`src/rtl/matrix_pkg.sv`:
```
// rtl/matrix_pkg.sv - shared sizing constants and loader state encoding
package matrix_pkg;

  localparam int DATA_W = 8;
  localparam int ELEMS  = 8;
  localparam int BUS_W  = 32;
  localparam int WORDS  = 2 * ELEMS * DATA_W / BUS_W;
  localparam int WPS    = WORDS / 2;
  localparam int EPW    = BUS_W / DATA_W;
  localparam int WCNT_W = $clog2(WORDS + 1);
  localparam int ECNT_W = $clog2(ELEMS + 1);
  localparam int IDX_W  = (WPS > 1) ? $clog2(WPS) : 1;

  typedef enum logic [1:0] {
    ST_IDLE,
    ST_FILL,
    ST_FULL,
    ST_DRAIN
  } load_state_e;

endpackage

```
`src/rtl/operand_loader_if.sv`:
```
// rtl/operand_loader_if.sv - bus word input stream and ALU operand output bundle
interface operand_loader_if;

  logic                         in_valid;
  logic [matrix_pkg::BUS_W-1:0] in_data;
  logic                         in_ready;
  logic                         op_valid;
  logic [matrix_pkg::DATA_W-1:0] a_out;
  logic [matrix_pkg::DATA_W-1:0] b_out;

  modport master (
    output in_valid, in_data,
    input  in_ready, op_valid, a_out, b_out
  );

  modport slave (
    input  in_valid, in_data,
    output in_ready, op_valid, a_out, b_out
  );

endinterface

```
`src/rtl/operand_shreg.sv`:
```
// rtl/operand_shreg.sv - one operand segment: word-wide writes, element-wide head shift
module operand_shreg
  import matrix_pkg::*;
(
  input  logic              clk,
  input  logic              rst,
  input  logic              wr_en,
  input  logic [IDX_W-1:0]  wr_idx,
  input  logic [BUS_W-1:0]  wr_data,
  input  logic              shift_en,
  output logic [DATA_W-1:0] head
);

  logic [DATA_W-1:0] mem_q [ELEMS];
  logic [DATA_W-1:0] mem_d [ELEMS];

  always_comb begin
    mem_d = mem_q;
    if (shift_en) begin
      for (int i = 0; i < ELEMS - 1; i++) mem_d[i] = mem_q[i + 1];
      mem_d[ELEMS-1] = '0;
    end else if (wr_en) begin
      // Word w covers elements w*EPW .. w*EPW+EPW-1, lowest byte first.
      for (int i = 0; i < ELEMS; i++) begin
        if ((i / EPW) == int'(wr_idx)) mem_d[i] = wr_data[(i % EPW)*DATA_W +: DATA_W];
      end
    end
  end

  always_ff @(posedge clk or posedge rst) begin
    if (rst) begin
      for (int i = 0; i < ELEMS; i++) mem_q[i] <= '0;
    end else begin
      mem_q <= mem_d;
    end
  end

  assign head = mem_q[0];

endmodule

```
`src/rtl/operand_loader.sv`:
```
// rtl/operand_loader.sv - packs A/B operand segments from bus words, then feeds the ALU
module operand_loader
  import matrix_pkg::*;
(
  input  logic            clk,
  input  logic            rst,
  input  logic            load_en,
  input  logic            alu_en,
  operand_loader_if.slave bus,
  output logic            load_done,
  output logic            err
);

  load_state_e       state_q, state_d;
  logic [WCNT_W-1:0] wcnt_q, wcnt_d;
  logic [ECNT_W-1:0] ecnt_q, ecnt_d;
  logic              load_done_q, load_done_d;
  logic              err_q, err_d;
  logic              ready, accept, shift, op_valid, is_a;
  logic [IDX_W-1:0]  wr_idx;
  logic [DATA_W-1:0] a_head, b_head;

  always_comb begin
    state_d     = state_q;
    wcnt_d      = wcnt_q;
    ecnt_d      = ecnt_q;
    load_done_d = 1'b0;
    err_d       = err_q;
    ready       = 1'b0;
    shift       = 1'b0;
    op_valid    = 1'b0;
    if (load_en && alu_en) err_d = 1'b1;
    case (state_q)
      ST_IDLE: if (load_en && !alu_en) state_d = ST_FILL;
      ST_FILL: begin
        ready = load_en;
        if (alu_en) err_d = 1'b1;
        if (ready && bus.in_valid) begin
          if (wcnt_q == WCNT_W'(WORDS - 1)) begin
            wcnt_d      = '0;
            state_d     = ST_FULL;
            load_done_d = 1'b1;
          end else begin
            wcnt_d = wcnt_q + 1'b1;
          end
        end
      end
      ST_FULL, ST_DRAIN: begin
        if (alu_en) begin
          op_valid = 1'b1;
          shift    = 1'b1;
          if (state_q == ST_FULL) begin
            ecnt_d  = ECNT_W'(1);
            state_d = ST_DRAIN;
          end else if (ecnt_q == ECNT_W'(ELEMS - 1)) begin
            ecnt_d  = '0;
            state_d = ST_IDLE;
          end else begin
            ecnt_d = ecnt_q + 1'b1;
          end
        end else if (load_en) begin
          // Controller restarted a load over unread data: drop it and refill.
          err_d   = 1'b1;
          wcnt_d  = '0;
          ecnt_d  = '0;
          state_d = ST_FILL;
        end
      end
      default: state_d = ST_IDLE;
    endcase
  end

  always_ff @(posedge clk or posedge rst) begin
    if (rst) begin
      state_q     <= ST_IDLE;
      wcnt_q      <= '0;
      ecnt_q      <= '0;
      load_done_q <= 1'b0;
      err_q       <= 1'b0;
    end else begin
      state_q     <= state_d;
      wcnt_q      <= wcnt_d;
      ecnt_q      <= ecnt_d;
      load_done_q <= load_done_d;
      err_q       <= err_d;
    end
  end

  assign accept = ready && bus.in_valid;
  assign is_a   = (wcnt_q < WCNT_W'(WPS));
  assign wr_idx = is_a ? IDX_W'(wcnt_q) : IDX_W'(wcnt_q - WCNT_W'(WPS));

  operand_shreg u_seg_a (
    .clk      (clk),
    .rst      (rst),
    .wr_en    (accept && is_a),
    .wr_idx   (wr_idx),
    .wr_data  (bus.in_data),
    .shift_en (shift),
    .head     (a_head)
  );

  operand_shreg u_seg_b (
    .clk      (clk),
    .rst      (rst),
    .wr_en    (accept && !is_a),
    .wr_idx   (wr_idx),
    .wr_data  (bus.in_data),
    .shift_en (shift),
    .head     (b_head)
  );

  assign bus.in_ready = ready;
  assign bus.op_valid = op_valid;
  assign bus.a_out    = op_valid ? a_head : '0;
  assign bus.b_out    = op_valid ? b_head : '0;
  assign load_done    = load_done_q;
  assign err          = err_q;

endmodule

```
`src/flat_wrapper.sv`:
```
// flat-port wrapper written by rule: the top's interface ports become plain ports
module operand_loader_flat import matrix_pkg::*;
  (clk, rst, load_en, alu_en, load_done, err, bus_in_valid, bus_in_data, bus_in_ready, bus_op_valid, bus_a_out, bus_b_out);
  operand_loader_if bus_i ();
  input  logic clk;
  input  logic rst;
  input  logic load_en;
  input  logic alu_en;
  output logic load_done;
  output logic err;
  input wire logic [$bits(bus_i.in_valid)-1:0] bus_in_valid;
  input wire logic [$bits(bus_i.in_data)-1:0] bus_in_data;
  output wire logic [$bits(bus_i.in_ready)-1:0] bus_in_ready;
  output wire logic [$bits(bus_i.op_valid)-1:0] bus_op_valid;
  output wire logic [$bits(bus_i.a_out)-1:0] bus_a_out;
  output wire logic [$bits(bus_i.b_out)-1:0] bus_b_out;
  assign bus_i.in_valid = bus_in_valid;
  assign bus_i.in_data = bus_in_data;
  assign bus_in_ready = bus_i.in_ready;
  assign bus_op_valid = bus_i.op_valid;
  assign bus_a_out = bus_i.a_out;
  assign bus_b_out = bus_i.b_out;
  operand_loader u_core (.clk(clk), .rst(rst), .load_en(load_en), .alu_en(alu_en), .bus(bus_i), .load_done(load_done), .err(err));
endmodule
```
`config.mk`:
```
export PLATFORM = ihp-sg13g2
export DESIGN_NAME = operand_loader_flat
export DESIGN_NICKNAME = d
export VERILOG_FILES = /design/src/rtl/matrix_pkg.sv /design/src/rtl/operand_loader_if.sv /design/src/rtl/operand_shreg.sv /design/src/rtl/operand_loader.sv /design/src/flat_wrapper.sv
export SDC_FILE = /design/constraint.sdc
export NUM_CORES = 1
export LEC_CHECK = 0
export BUFFER_PORTS_ARGS = -buffer_cell sg13g2_buf_1
export CAP_MARGIN = 10
export CORE_ASPECT_RATIO = 0.7
export CORE_MARGIN = 22
export CORE_UTILIZATION = 47
export CTS_BUF_LIST = sg13g2_buf_16
export CTS_CLUSTER_DIAMETER = 40
export DETAILED_ROUTE_END_ITERATION = 8
export PLACE_DENSITY = 0.67
export SLEW_MARGIN = 20
export SYNTH_ARGS = -nofsm -noshare
export SYNTH_HDL_FRONTEND = slang
export SYNTH_SLANG_ARGS = --single-unit
```
`constraint.sdc`:
```
create_clock -name clk -period 6.5 [get_ports clk]
set_input_delay 0.975 -clock clk [delete_from_list [all_inputs] [get_ports clk]]
set_output_delay 0.975 -clock clk [all_outputs]
set_load 0.03 [all_outputs]
```
Word level (Yosys, flattened, before mapping)

Index checks and enable logic that the tools add are counted.

$add $sub $neg: 3
Order comparisons: 1
Equality and inequality tests: 13
Muxes and demuxes: 43
Reduce and logical (&&, ||, !) cells: 22

Operators with widths:

| cell                  | count |
|---|---|
| $mux W64              | 4 |
| $mux W8               | 10 |
| $mux W4               | 4 |
| $mux W2               | 7 |
| $mux W3               | 4 |
| $mux W1               | 11 |
| $reduce_and A2 Y1     | 5 |
| $reduce_bool A2 Y1    | 5 |
| $ne A2 B1 Y1 const B  | 4 |
| $logic_and A1 B1 Y1   | 6 |
| $pmux W2 S3           | 1 |
| $pmux W3 S2           | 1 |
| $reduce_and A5 Y1     | 1 |
| $add A4 B1 Y4 const B | 1 |
| $eq A2 B2 Y1 const B  | 2 |
| $eq A4 B3 Y1 const B  | 1 |
| $ne A2 B2 Y1 const B  | 2 |
| $ne A4 B2 Y1 const B  | 1 |
| $reduce_and A4 Y1     | 1 |
| $add A3 B1 Y3 const B | 1 |
| $eq A3 B2 Y1 const B  | 1 |
| $lt A3 B2 Y1 const B  | 1 |
| $ne A3 B3 Y1 const B  | 1 |
| $eq A2 B1 Y1 const B  | 1 |
| other kinds (5)       | 6 |

Register bits: 139
Output and inout port bits: 20
Logic and storage cells: 103

Depth between registers and ports, before layout

Gate-level depths: netlist (run 1).

Depth in word-level cells: 6
Gate-level depth with buffers: 7
Mapped depth without buffers: 4

Cells and area by module

Synthesis (run 1) repeated with hierarchy kept, for this count alone.

Cells, all modules: 540
Area, all modules: 12,686.3 µm²

Modules (own cells, without submodules):

| module         | instances | cells each | area an instance (µm²) | seq. area each (µm²) |
|---|---|---|---|---|
| operand_shreg  | 2         | 227        | 5,709.9                | 3,135.3 |
| operand_loader | 1         | 86         | 1,266.5                | 538.9 |

Worst setup path before layout (run 1)

Ideal clock, no wire load.

Path kind: input port to output port
From: in alu_en
To: out bus_a_out[7]
Data arrival time: 1.690 ns
Data required time: 5.525 ns
Setup slack: 3.835 ns
Stages: 6
Path buffers: 3
Cells stage by stage: buf_2 -> nand2_2 -> inv_1 -> buf_4 -> buf_1 -> and2_1

Word-level cells in the longest chain between the ends: 3

Ends and longest elaborated chain:

| item            | RTL line              | text |
|---|---|---|
| start, declared | flat_wrapper.sv:8     | `input logic alu_en;` |
| $mux W1         | operand_loader.sv:49  | `if (alu_en) begin` |
| $mux W1         | operand_loader.sv:33  | `case (state_q)` |
| $mux W8         | operand_loader.sv:115 | `assign bus.a_out = op_valid ? a_head : '0;` |
| end, declared   | flat_wrapper.sv:15    | `output wire logic [$bits(bus_i.a_out)-1:0] bus_a_out;` |

No other way between the ends.

Worst setup path in the final report (run 1)

From: in alu_en
To: out bus_b_out[7]

Word-level cells in the longest chain between the ends: 3

Ends and longest elaborated chain:

| item          | RTL line              | text |
|---|---|---|
| $mux W1       | operand_loader.sv:49  |  |
| $mux W1       | operand_loader.sv:33  |  |
| $mux W8       | operand_loader.sv:116 | `assign bus.b_out = op_valid ? b_head : '0;` |
| end, declared | flat_wrapper.sv:16    | `output wire logic [$bits(bus_i.b_out)-1:0] bus_b_out;` |

No other way between the ends.

==> flow_summary_export.csv, run 1 <==
group,metric,value,unit
outcome,status,"finished, violations left",
outcome,violations,"max-fanout violations",
pwr,power_frac_clock,36.1,%
drt,final_antenna_net_count,0,
run,maxCapViolations,0,
clock_network,cts_tree,"done",
synth,synth_top_area_share,53.2,%
drt,first_pass_iters,5,
drt,drt-total-wl,26300,um
clock_network,htreeDepth,5,
grt,grt_pass1_wl,41300,um
setup_path,worst_path_max_delay_cell,"buf_1",
drt,wl_per_cell,28.6,um
pwr,p_seq_share,46.3,%
placed_design,dp_slack,3.43,ns
drt,top_layer,"Metal4",
pwr,intPower,3.10,mW
floorplan,row_count,36,
synth,yosysSeqAreaShare,53.2,%
drt,drc_errors,0,
clock_network,clkSinkCount,139,
pwr,power_density,265,mW/mm^2
floorplan,initial_core_util,47.8,%
sta,fin_tns_setup,0,ns
sta,setup_slack,3.44,ns
clock_network,clk_pin_slew,0.02,ns
pwr,vdd_drop_max,3180,uV
synth,ys_top_cells_by_area,"dfrbpq_1 53%, a22oi_1 9.5%, nand2_1 8.5%, a21oi_2 8.2%, inv_1 5.0%",
sta,slew_violations,0,
synth,syn_nets,811,
synth,synth_top_cell_by_area,"dfrbpq_1",
sta,maxSlewHeadroom,79.4,%
setup_path,slowest_delay,0.19,ns
setup_path,crit_buf_inv,5,
cells_and_area,area_delta_synth_final,20.0,%
cells_and_area,final_nets,950,
drt,route.vias.total,5790,
drt,drt-initial-drc-count,256,
floorplan,coreArea,0.0268,mm^2
sta,fmax,0.326,GHz
sta,finalSetupViolations,0,
pwr,switching_share,23.9,%
sta,clock_skew,0.0134,ns
floorplan,die_area,0.0439,mm^2
sta,rsz0062_at_grt,"no",
worst_hold_path,hp-class,"reg2reg",
clock_network,post-cts-setup-buffers,0,
grt,antenna_found_initial,0,
setup_path,path_common_cell,"buf_1",
setup_path,worstPathRequired,5.52,ns
drt,route.metal4.wl,379,um
drt,viasPerCell,6.28,
synth,synth.most_common_cell,"nand2_1",
pwr,leakagePower,832,nW
synth,netlist_area,0.0128,mm^2
sta,min_period,3.06,ns
cells_and_area,drive_above_1_share,13.9,%
pwr,comb_power_share,17.6,%
grt,grt_usage,8.02,%
drt,wl_metal2,12600,um
placed_design,hpwl,20100,um
clock_network,root_buffer,"buf_16",
pwr,p_switching,0.972,mW
synth,synthDistinctLibCells,28,
sta,worstMarginPinSlew,0.517,ns
clock_network,clk_latency,0.29,ns
cells_and_area,antenna_cells,0,
clock_network,clockBufferDepth,3,
cells_and_area,design_area,0.0154,mm^2
placed_design,dpl.cell_count,862,
setup_path,worstSetupEndpointType,"output port",
synth,netlist_top_cells_count,"150 x nand2_1, 139 x dfrbpq_1, 117 x inv_1",
floorplan,die_h,182,um
synth,syn_area_per_cell,16.5,um^2
drt,dr_wl_metal3,13300,um
synth,synthCells,774,
setup_path,cp_max_fo,8,
grt,grt_max_degree,17,
sta,drv_fanout,1,
synth,yosysWarnings,1,
synth,synth_seq_cells,139,
clock_network,cts-resized-gates,0,
placed_design,place.gp.congestion,0.516,
synth,synth_flop_cell,"dfrbpq_1",
placed_design,place_area,0.0131,mm^2
sta,hold_viol,0,
setup_path,critPathLaunchType,"input pin",
clock_network,numCtsBuffers,49,
floorplan,ioPinCount,57,
grt,grt_pass1_vias,6109,
setup_path,crit_chain,"buf_1, nand2_2, inv_1, buf_1, buf_1, and2_1, buf_1",
floorplan,die_x,241,um
placed_design,portBuffers,56,
setup_path,arrival,2.09,ns
setup_path,crit_family,"buffers and inverters",
cells_and_area,stdcell_count,922,
sta,post-route-period-util,47.1,%
setup_path,worstSetupPathType,"in2out",
grt,gr-total-overflow,0,
clock_network,ctsHoldBuffers,0,
floorplan,tapCellCount,0,
routing by layer:
metal	track usage, %	vias up
Metal1	-	2998
Metal4	0.00994	0
Metal2	17.6	2707
Metal5	0	-
Metal3	14.7	85
kinds of logic after synthesis:
| group | share of synthesized area, % |
|---|---|
| and+or+nand+nor | 13.0 |
| AOI/OAI and AO/OA | 22.4 |
| buffers and inverters | 11.3 |
| DFF | 53.2 |
per-stage QoR:
| step | power, mW | util (%) | hold WS (ns) |
|---|---|---|---|
| 2_1_floorplan | 2.42 | - | 0.257 |
| 3_3_place_gp | 2.55 | 48.8 | 0.270 |
| 3_5_place_dp | 2.60 | 48.8 | 0.274 |
| 4_1_cts | 4.08 | 57.4 | 0.278 |
| 5_1_grt | 4.24 | 57.4 | 0.287 |
| 6_report | 4.08 | 57.4 | 0.275 |
registers in the layout, indices dropped and copies added (netlist names), 2 cells and up:
signal / cells
u_core.ecnt_q: 4
u_core.u_seg_a.mem_q: 56
u_core.wcnt_q: 3
u_core.u_seg_b.head: 8
u_core.u_seg_a.head: 8
u_core.state_q: 2
u_core.u_seg_b.mem_q: 56
cells in the final DEF (no fill, tap or decap), drive strengths merged, types with 5 or more instances in the layout:
| cell type | synthesis | final |
|---|---|---|
| a22oi | 112 | 112 |
| nor2 | 5 | 5 |
| nand4 | 5 | 5 |
| inv | 117 | 128 |
| dfrbpq | 139 | 139 |
| buf | 63 | 200 |
| a21oi | 130 | 130 |
| and2 | 18 | 18 |
| nand3 | 9 | 9 |
| nand2 | 151 | 151 |
| o21ai | 5 | 5 |
final cells by class:
type                    count  area, um^2
inverters                 117         637
clock inverters            11        59.9
clock buffers              49        2220
flip-flops and latches    139        6810
multi-input cells         455        4540
fillers                  1405       11400
repair buffers            151        1100
worst register-to-register path, stage delays in order (launching register included):
cell	delay, ns
dfrbpq_1	0.20
nand2_2	0.14
inv_1	0.17
buf_1	0.19
buf_1	0.19
buf_1	0.19
buf_1	0.18
buf_1	0.18
buf_1	0.19
a21oi_1	0.07
a22oi_1	0.10
path summary, 6_finish.rpt:
path,startpoint,to,slack [ns],depth (start not counted)
hold / removal,u_core.ecnt_q[3]$_DFFE_PP0P_,u_core.ecnt_q[3]$_DFFE_PP0P_,0.28,1
setup reg to reg,u_core.state_q[1]$_DFFE_PP0P_,u_core.u_seg_b.mem_q[15]$_DFFE_PP0P_,4.55,10
hold reg to reg,u_core.ecnt_q[3]$_DFFE_PP0P_,u_core.ecnt_q[3]$_DFFE_PP0P_,0.28,1
setup / recovery,alu_en,bus_b_out[7],3.44,7
max in group asynchronous,rst,u_core.ecnt_q[0]$_DFFE_PP0P_,4.45,6
min in group asynchronous,rst,u_core.u_seg_a.mem_q[10]$_DFFE_PP0P_,1.00,2
power groups by stage:
stage	logic, mW	registers (mW)	clock network, mW
3_3_place_gp	0.671	1.88	0
5_1_grt	0.808	1.92	1.52
3_5_place_dp	0.705	1.89	0
4_1_cts	0.714	1.89	1.47
2_1_floorplan	0.579	1.84	0
6_report	0.716	1.89	1.47
(Power assumes the default switching activity.)
==> inputs of run 2 (changes only) <==
--- a/config.mk
+++ b/config.mk
@@ -13,7 +13,7 @@
 export CTS_BUF_LIST = sg13g2_buf_16
 export CTS_CLUSTER_DIAMETER = 40
 export DETAILED_ROUTE_END_ITERATION = 8
-export PLACE_DENSITY = 0.67
+export PLACE_DENSITY = 0.69
 export SLEW_MARGIN = 20
 export SYNTH_ARGS = -nofsm -noshare
 export SYNTH_HDL_FRONTEND = slang
==> constraint.sdc (replaced) <==
create_clock -name clk -period 2.69 [get_ports clk]
set_input_delay 0.4035 -clock clk [delete_from_list [all_inputs] [get_ports clk]]
set_output_delay 0.4035 -clock clk [all_outputs]
set_load 0.03 [all_outputs]
==> run 2 against run 1 <==
Net effect:
- the flow still finishes with violations (max-fanout violations)
- wire length fell by 2.5%
- via count rose by 0.90%
- global-route usage fell by 0.12 points
- total power rose by 140%
- register-to-register slack got worse by 3.6 ns
- clock skew fell by 0.0071 ns
- hold slack got worse by 0.00054 ns
- final cell count rose by 1.3%
- design area rose by 0.66%
- critical path type is now reg2out
==> flow_summary_export.csv, run 2 (same netlist as run 1, synthesis figures left out) <==
group,metric,value,unit
outcome,status,"finished, violations left",
outcome,violations,"max-fanout violations",
floorplan,ioPinCount,57,
run,maxCapViolations,0,
floorplan,die_area,0.0439,mm^2
floorplan,die_h,182,um
sta,slew_violations,0,
drt,drt-initial-drc-count,253,
drt,viasPerCell,6.25,
drt,final_antenna_net_count,0,
setup_path,critPathLaunchType,"register",
drt,drt-total-wl,25700,um
cells_and_area,final_common_cell,"buf_1",
drt,wl_per_cell,27.5,um
drt,drc_errors,0,
drt,dr_wl_metal3,13100,um
sta,hold_viol,0,
clock_network,clockBufferDepth,3,
drt,first_pass_iters,4,
sta,post-route-period-util,74.1,%
sta,rsz0062_at_grt,"no",
sta,fin_tns_setup,0,ns
setup_path,worstSetupPathType,"reg2out",
floorplan,initial_core_util,47.8,%
grt,grt_pass1_vias,6166,
floorplan,tapCellCount,0,
placed_design,place.gp.congestion,0.510,
sta,fmax,0.501,GHz
setup_path,crit_chain,"buf_1, nand2_2, inv_1, buf_1, buf_1, and2_1, buf_1",
cells_and_area,final_util,57.7,%
setup_path,slowest_delay,0.20,ns
sta,worstMarginPinSlew,0.632,ns
sta,maxSlewHeadroom,74.8,%
grt,grt_pass1_wl,40700,um
clock_network,clk_pin_slew,0.02,ns
clock_network,numCtsBuffers,49,
clock_network,root_buffer,"buf_16",
sta,clock_skew,0.00632,ns
cells_and_area,antenna_cells,0,
setup_path,crit_family,"buffers and inverters",
clock_network,clk_latency,0.29,ns
sta,setup_slack,0.696,ns
setup_path,worstPathRequired,2.29,ns
grt,grt_max_degree,17,
drt,route.vias.total,5842,
drt,wl_metal2,12200,um
clock_network,htreeDepth,5,
cells_and_area,layout_common_cells,"159 x buf_1, 150 x nand2_1, 139 x dfrbpq_1",
floorplan,row_count,36,
cells_and_area,drive_above_1_share,14.2,%
grt,grt_usage,7.90,%
grt,antenna_found_initial,0,
cells_and_area,final_nets,962,
setup_path,crit_buf_inv,5,
placed_design,hpwl,19100,um
setup_path,worst_path_max_delay_cell,"dfrbpq_1",
grt,gr-total-overflow,0,
setup_path,cp_max_fo,7,
placed_design,dp_slack,0.748,ns
drt,route.metal4.wl,388,um
setup_path,arrival,1.59,ns
clock_network,cts-resized-gates,0,
clock_network,cts_tree,"done",
floorplan,coreArea,0.0268,mm^2
pwr,power_density,634,mW/mm^2
pwr,vdd_drop_max,10600,uV
clock_network,ctsHoldBuffers,0,
setup_path,path_common_cell,"buf_1",
sta,finalSetupViolations,0,
placed_design,portBuffers,56,
clock_network,clkSinkCount,139,
floorplan,die_x,241,um
pwr,leakagePower,830,nW
cells_and_area,area_delta_synth_final,20.8,%
setup_path,worstSetupEndpointType,"output port",
worst_hold_path,hp-class,"reg2reg",
cells_and_area,reg_top3,"u_core.u_seg_a.mem_q x56, u_core.u_seg_b.mem_q x56",
sta,drv_fanout,1,
clock_network,post-cts-setup-buffers,0,
sta,min_period,1.99,ns
[run 2: cell count changes in the layout (fill, tap and decap cells not counted)]
cell,change
buf_1,+8
inv_2,+1
inv_1,-1
buf_4,+1
buf_2,+3
[run 2: per-stage QoR]
step | power [mW] | instances | area [um^2] | hold slack (ns)
2_1_floorplan | 5.84 | 774 | 12800 | 0.257
3_3_place_gp | 6.17 | 874 | 13200 | 0.271
3_5_place_dp | 6.23 | 874 | 13200 | 0.272
4_1_cts | 9.81 | 934 | 15500 | 0.276
5_1_grt | 10.2 | 934 | 15500 | 0.296
6_report | 9.81 | 934 | 15500 | 0.275
[run 2: final timing paths]
check,startpoint,end,slack (ns),depth (start not counted)
max in group asynchronous,rst,u_core.u_seg_a.mem_q[18]$_DFFE_PP0P_,1.47,5
worst max-delay path,u_core.state_q[1]$_DFFE_PP0P_,bus_a_out[7],0.70,7
worst max register to register,u_core.state_q[1]$_DFFE_PP0P_,u_core.u_seg_b.head[1]$_DFFE_PP0P_,0.92,9
min in group asynchronous,rst,u_core.u_seg_b.mem_q[23]$_DFFE_PP0P_,0.41,2
worst min register to register,u_core.ecnt_q[3]$_DFFE_PP0P_,u_core.ecnt_q[3]$_DFFE_PP0P_,0.27,1
worst min-delay path,u_core.ecnt_q[3]$_DFFE_PP0P_,u_core.ecnt_q[3]$_DFFE_PP0P_,0.27,1
[run 2: where the power goes]
part | switching [mW] | internal (mW) | total, mW
Combinational | 1.04 | 0.666 | 1.71
Sequential | 0.348 | 4.20 | 4.54
Clock | 0.915 | 2.65 | 3.56
[run 2: routing by layer]
layer | track usage (%) | share of wire, % | vias up
Metal5 | 0 | 0.058 | -
Metal1 | - | - | 3021
Metal2 | 17.2 | 48 | 2701
Metal4 | 0 | 1.5 | 6
Metal3 | 14.7 | 51 | 114
[run 2: final cells by class]
class,instances,area (um^2)
Fill cell,1390,11300
Inverter,117,639
Timing Repair Buffer,163,1200
Clock inverter,11,59.9
Sequential cell,139,6810
Clock buffer,49,2220
Multi-Input combinational cell,455,4540
==> inputs of run 3 (changes only) <==
--- a/config.mk
+++ b/config.mk
@@ -13,7 +13,7 @@
 export CTS_BUF_LIST = sg13g2_buf_16
 export CTS_CLUSTER_DIAMETER = 40
 export DETAILED_ROUTE_END_ITERATION = 8
-export PLACE_DENSITY = 0.69
+export PLACE_DENSITY = 0.67
 export SLEW_MARGIN = 20
 export SYNTH_ARGS = -nofsm -noshare
 export SYNTH_HDL_FRONTEND = slang
==> constraint.sdc (replaced) <==
create_clock -name clk -period 1.9 [get_ports clk]
set_input_delay 0.285 -clock clk [delete_from_list [all_inputs] [get_ports clk]]
set_output_delay 0.285 -clock clk [all_outputs]
set_load 0.03 [all_outputs]
==> run 3 against run 2 <==
Net effect:
- the run still ends with max-fanout violations unresolved
- die area did not move
- count of clock-buffer cells in the layout did not move
- wire length rose by 7.2%
- combinational power rose by 47%
- clock power rose by 42%
- core utilization rose by 0.61 points
- critical path type unchanged
==> flow_summary_export.csv, run 3 (same netlist as run 1, synthesis figures left out) <==
group,metric,value,unit
cells_and_area,final_util,58.4,%
setup_path,reg2reg_to,"u_core.u_seg_b.mem_q[11]$_DFFE_PP0P_",
floorplan,die_area,0.0439,mm^2
pwr,p_switching,3.37,mW
sta,rsz0062_at_grt,"no",
cells_and_area,reg_top3,"u_core.u_seg_a.mem_q x56, u_core.u_seg_b.mem_q x56",
setup_path,arrival,1.34,ns
floorplan,tapCellCount,0,
run,maxCapViolations,0,
cells_and_area,drive_above_1_share,16.1,%
drt,drt-initial-drc-count,312,
clock_network,clk_latency,0.29,ns
outcome,violations,"max-fanout violations",
drt,first_pass_iters,4,
sta,min_period,1.62,ns
sta,holdWs,0.260,ns
placed_design,dp_slack,0.299,ns
drt,viasPerCell,6.36,
sta,fmax,0.617,GHz
drt,drt-total-wl,27500,um
grt,antenna_found_initial,0,
setup_path,worstSetupEndpointType,"output port",
clock_network,clockBufferDepth,3,
drt,drc_errors,0,
sta,finalSetupViolations,0,
clock_network,post-cts-setup-buffers,0,
pwr,vdd_drop_max,15100,uV
sta,drv_fanout,1,
pwr,switching_share,24.0,%
setup_path,critPathLaunchType,"register",
placed_design,hpwl,20800,um
clock_network,numCtsBuffers,49,
floorplan,die_h,182,um
sta,maxSlewHeadroom,83.6,%
sta,worstMarginPinSlew,0.412,ns
grt,grt_usage,8.43,%
floorplan,initial_core_util,47.8,%
pwr,comb_power_share,17.9,%
setup_path,worstSetupPathType,"reg2out",
sta,setup_slack,0.279,ns
setup_path,reg2reg_from,"u_core.state_q[1]$_DFFE_PP0P_",
setup_path,reg2reg_depth,7,
pwr,p_seq_share,46.1,%
clock_network,htreeDepth,5,
drt,final_antenna_net_count,0,
grt,grt_pass1_vias,6239,
sta,post-route-period-util,85.3,%
floorplan,ioPinCount,57,
outcome,status,"finished, violations left",
worst_hold_path,hold_end,"u_core.u_seg_b.mem_q[2]$_DFFE_PP0P_",
cells_and_area,final_common_cell,"buf_1",
placed_design,dpl.cell_count,887,
grt,gr-total-overflow,0,
floorplan,row_count,36,
setup_path,worstPathRequired,1.62,ns
clock_network,cts_tree,"done",
placed_design,place.gp.congestion,0.505,
placed_design,portBuffers,56,
grt,grt_max_degree,17,
worst_hold_path,min_from,"bus_in_data[26]",
clock_network,clk_pin_slew,0.02,ns
pwr,power_density,898,mW/mm^2
clock_network,cts-resized-gates,0,
cells_and_area,final_nets,975,
placed_design,place_area,0.0133,mm^2
setup_path,cp_max_fo,7,
floorplan,coreArea,0.0268,mm^2
cells_and_area,area_delta_synth_final,22.1,%
sta,slew_violations,0,
worst_hold_path,hp-class,"in2reg",
cells_and_area,layout_common_cells,"153 x buf_1, 150 x nand2_1, 139 x dfrbpq_1",
pwr,fin_total_pwr,14.0,mW
sta,hold_viol,0,
floorplan,die_x,241,um
setup_path,ff2ff_setup_slack,0.49,ns
sta,clock_skew,0.00511,ns
clock_network,clkSinkCount,139,
pwr,intPower,10.7,mW
clock_network,root_buffer,"buf_16",
pwr,power_frac_clock,35.9,%
drt,wl_per_cell,29.1,um
cells_and_area,antenna_cells,0,
grt,grt_pass1_wl,42900,um
cells_and_area,design_area,0.0156,mm^2
clock_network,ctsHoldBuffers,0,
worst_hold_path,worstHoldPathCells,3,
sta,fin_tns_setup,0,ns
drt,route.vias.total,6027,
pwr,leakagePower,823,nW
cells_and_area,stdcell_count,947,
-- run 3: worst max-delay path by stage --
stage / start / endpoint / slack (ns) / cells past startpoint
final: u_core.state_q[1]$_DFFE_PP0P_ / bus_b_out[7] / 0.28 / 5
after global routing: u_core.state_q[1]$_DFFE_PP0P_ / bus_b_out[7] / 0.09 / 5
after CTS: u_core.state_q[1]$_DFFE_PP0P_ / bus_b_out[7] / 0.20 / 5
after detailed placement: alu_en / u_core.u_seg_a.mem_q[54]$_DFFE_PP0P_ / 0.30 / 9
after global placement: alu_en / u_core.u_seg_b.mem_q[34]$_DFFE_PP0P_ / 0.29 / 9
after floorplan: rst / u_core.ecnt_q[0]$_DFFE_PP0P_ / 0.19 / 1
-- run 3: power groups by stage --
stage / sequential, mW / combinational, mW / clock [mW]
after global placement: 6.44 / 2.36 / 0
after floorplan: 6.28 / 1.98 / 0
after detailed placement: 6.48 / 2.47 / 0
after CTS: 6.46 / 2.51 / 5.05
after global routing: 6.57 / 2.84 / 5.20
final: 6.47 / 2.51 / 5.04
-- run 3: per-layer routing --
metal,global-route usage (%),vias up,routed length [um],share of wire (%)
Metal5,0,-,2,0.0073
Metal2,19.4,2817,13100,48
Metal1,-,3051,-,-
Metal3,14.7,157,13700,50
Metal4,0.109,2,747,2.7
-- run 3: worst max-delay path, cell delays in order, from the launching register on --
cell and delay, ns:
dfrbpq_1 0.23, nand2_2 0.16, inv_1 0.17, buf_1 0.19, and2_1 0.14, buf_1 0.16
-- run 3: area by class of cell --
type                            instances  area [um^2]
Clock buffer                           49         2220
Clock inverter                         11         59.9
Fill cell                            1390        11200
Inverter                              117          639
Multi-Input combinational cell        455         4540
Sequential cell                       139         6810
Timing Repair Buffer                  176         1360
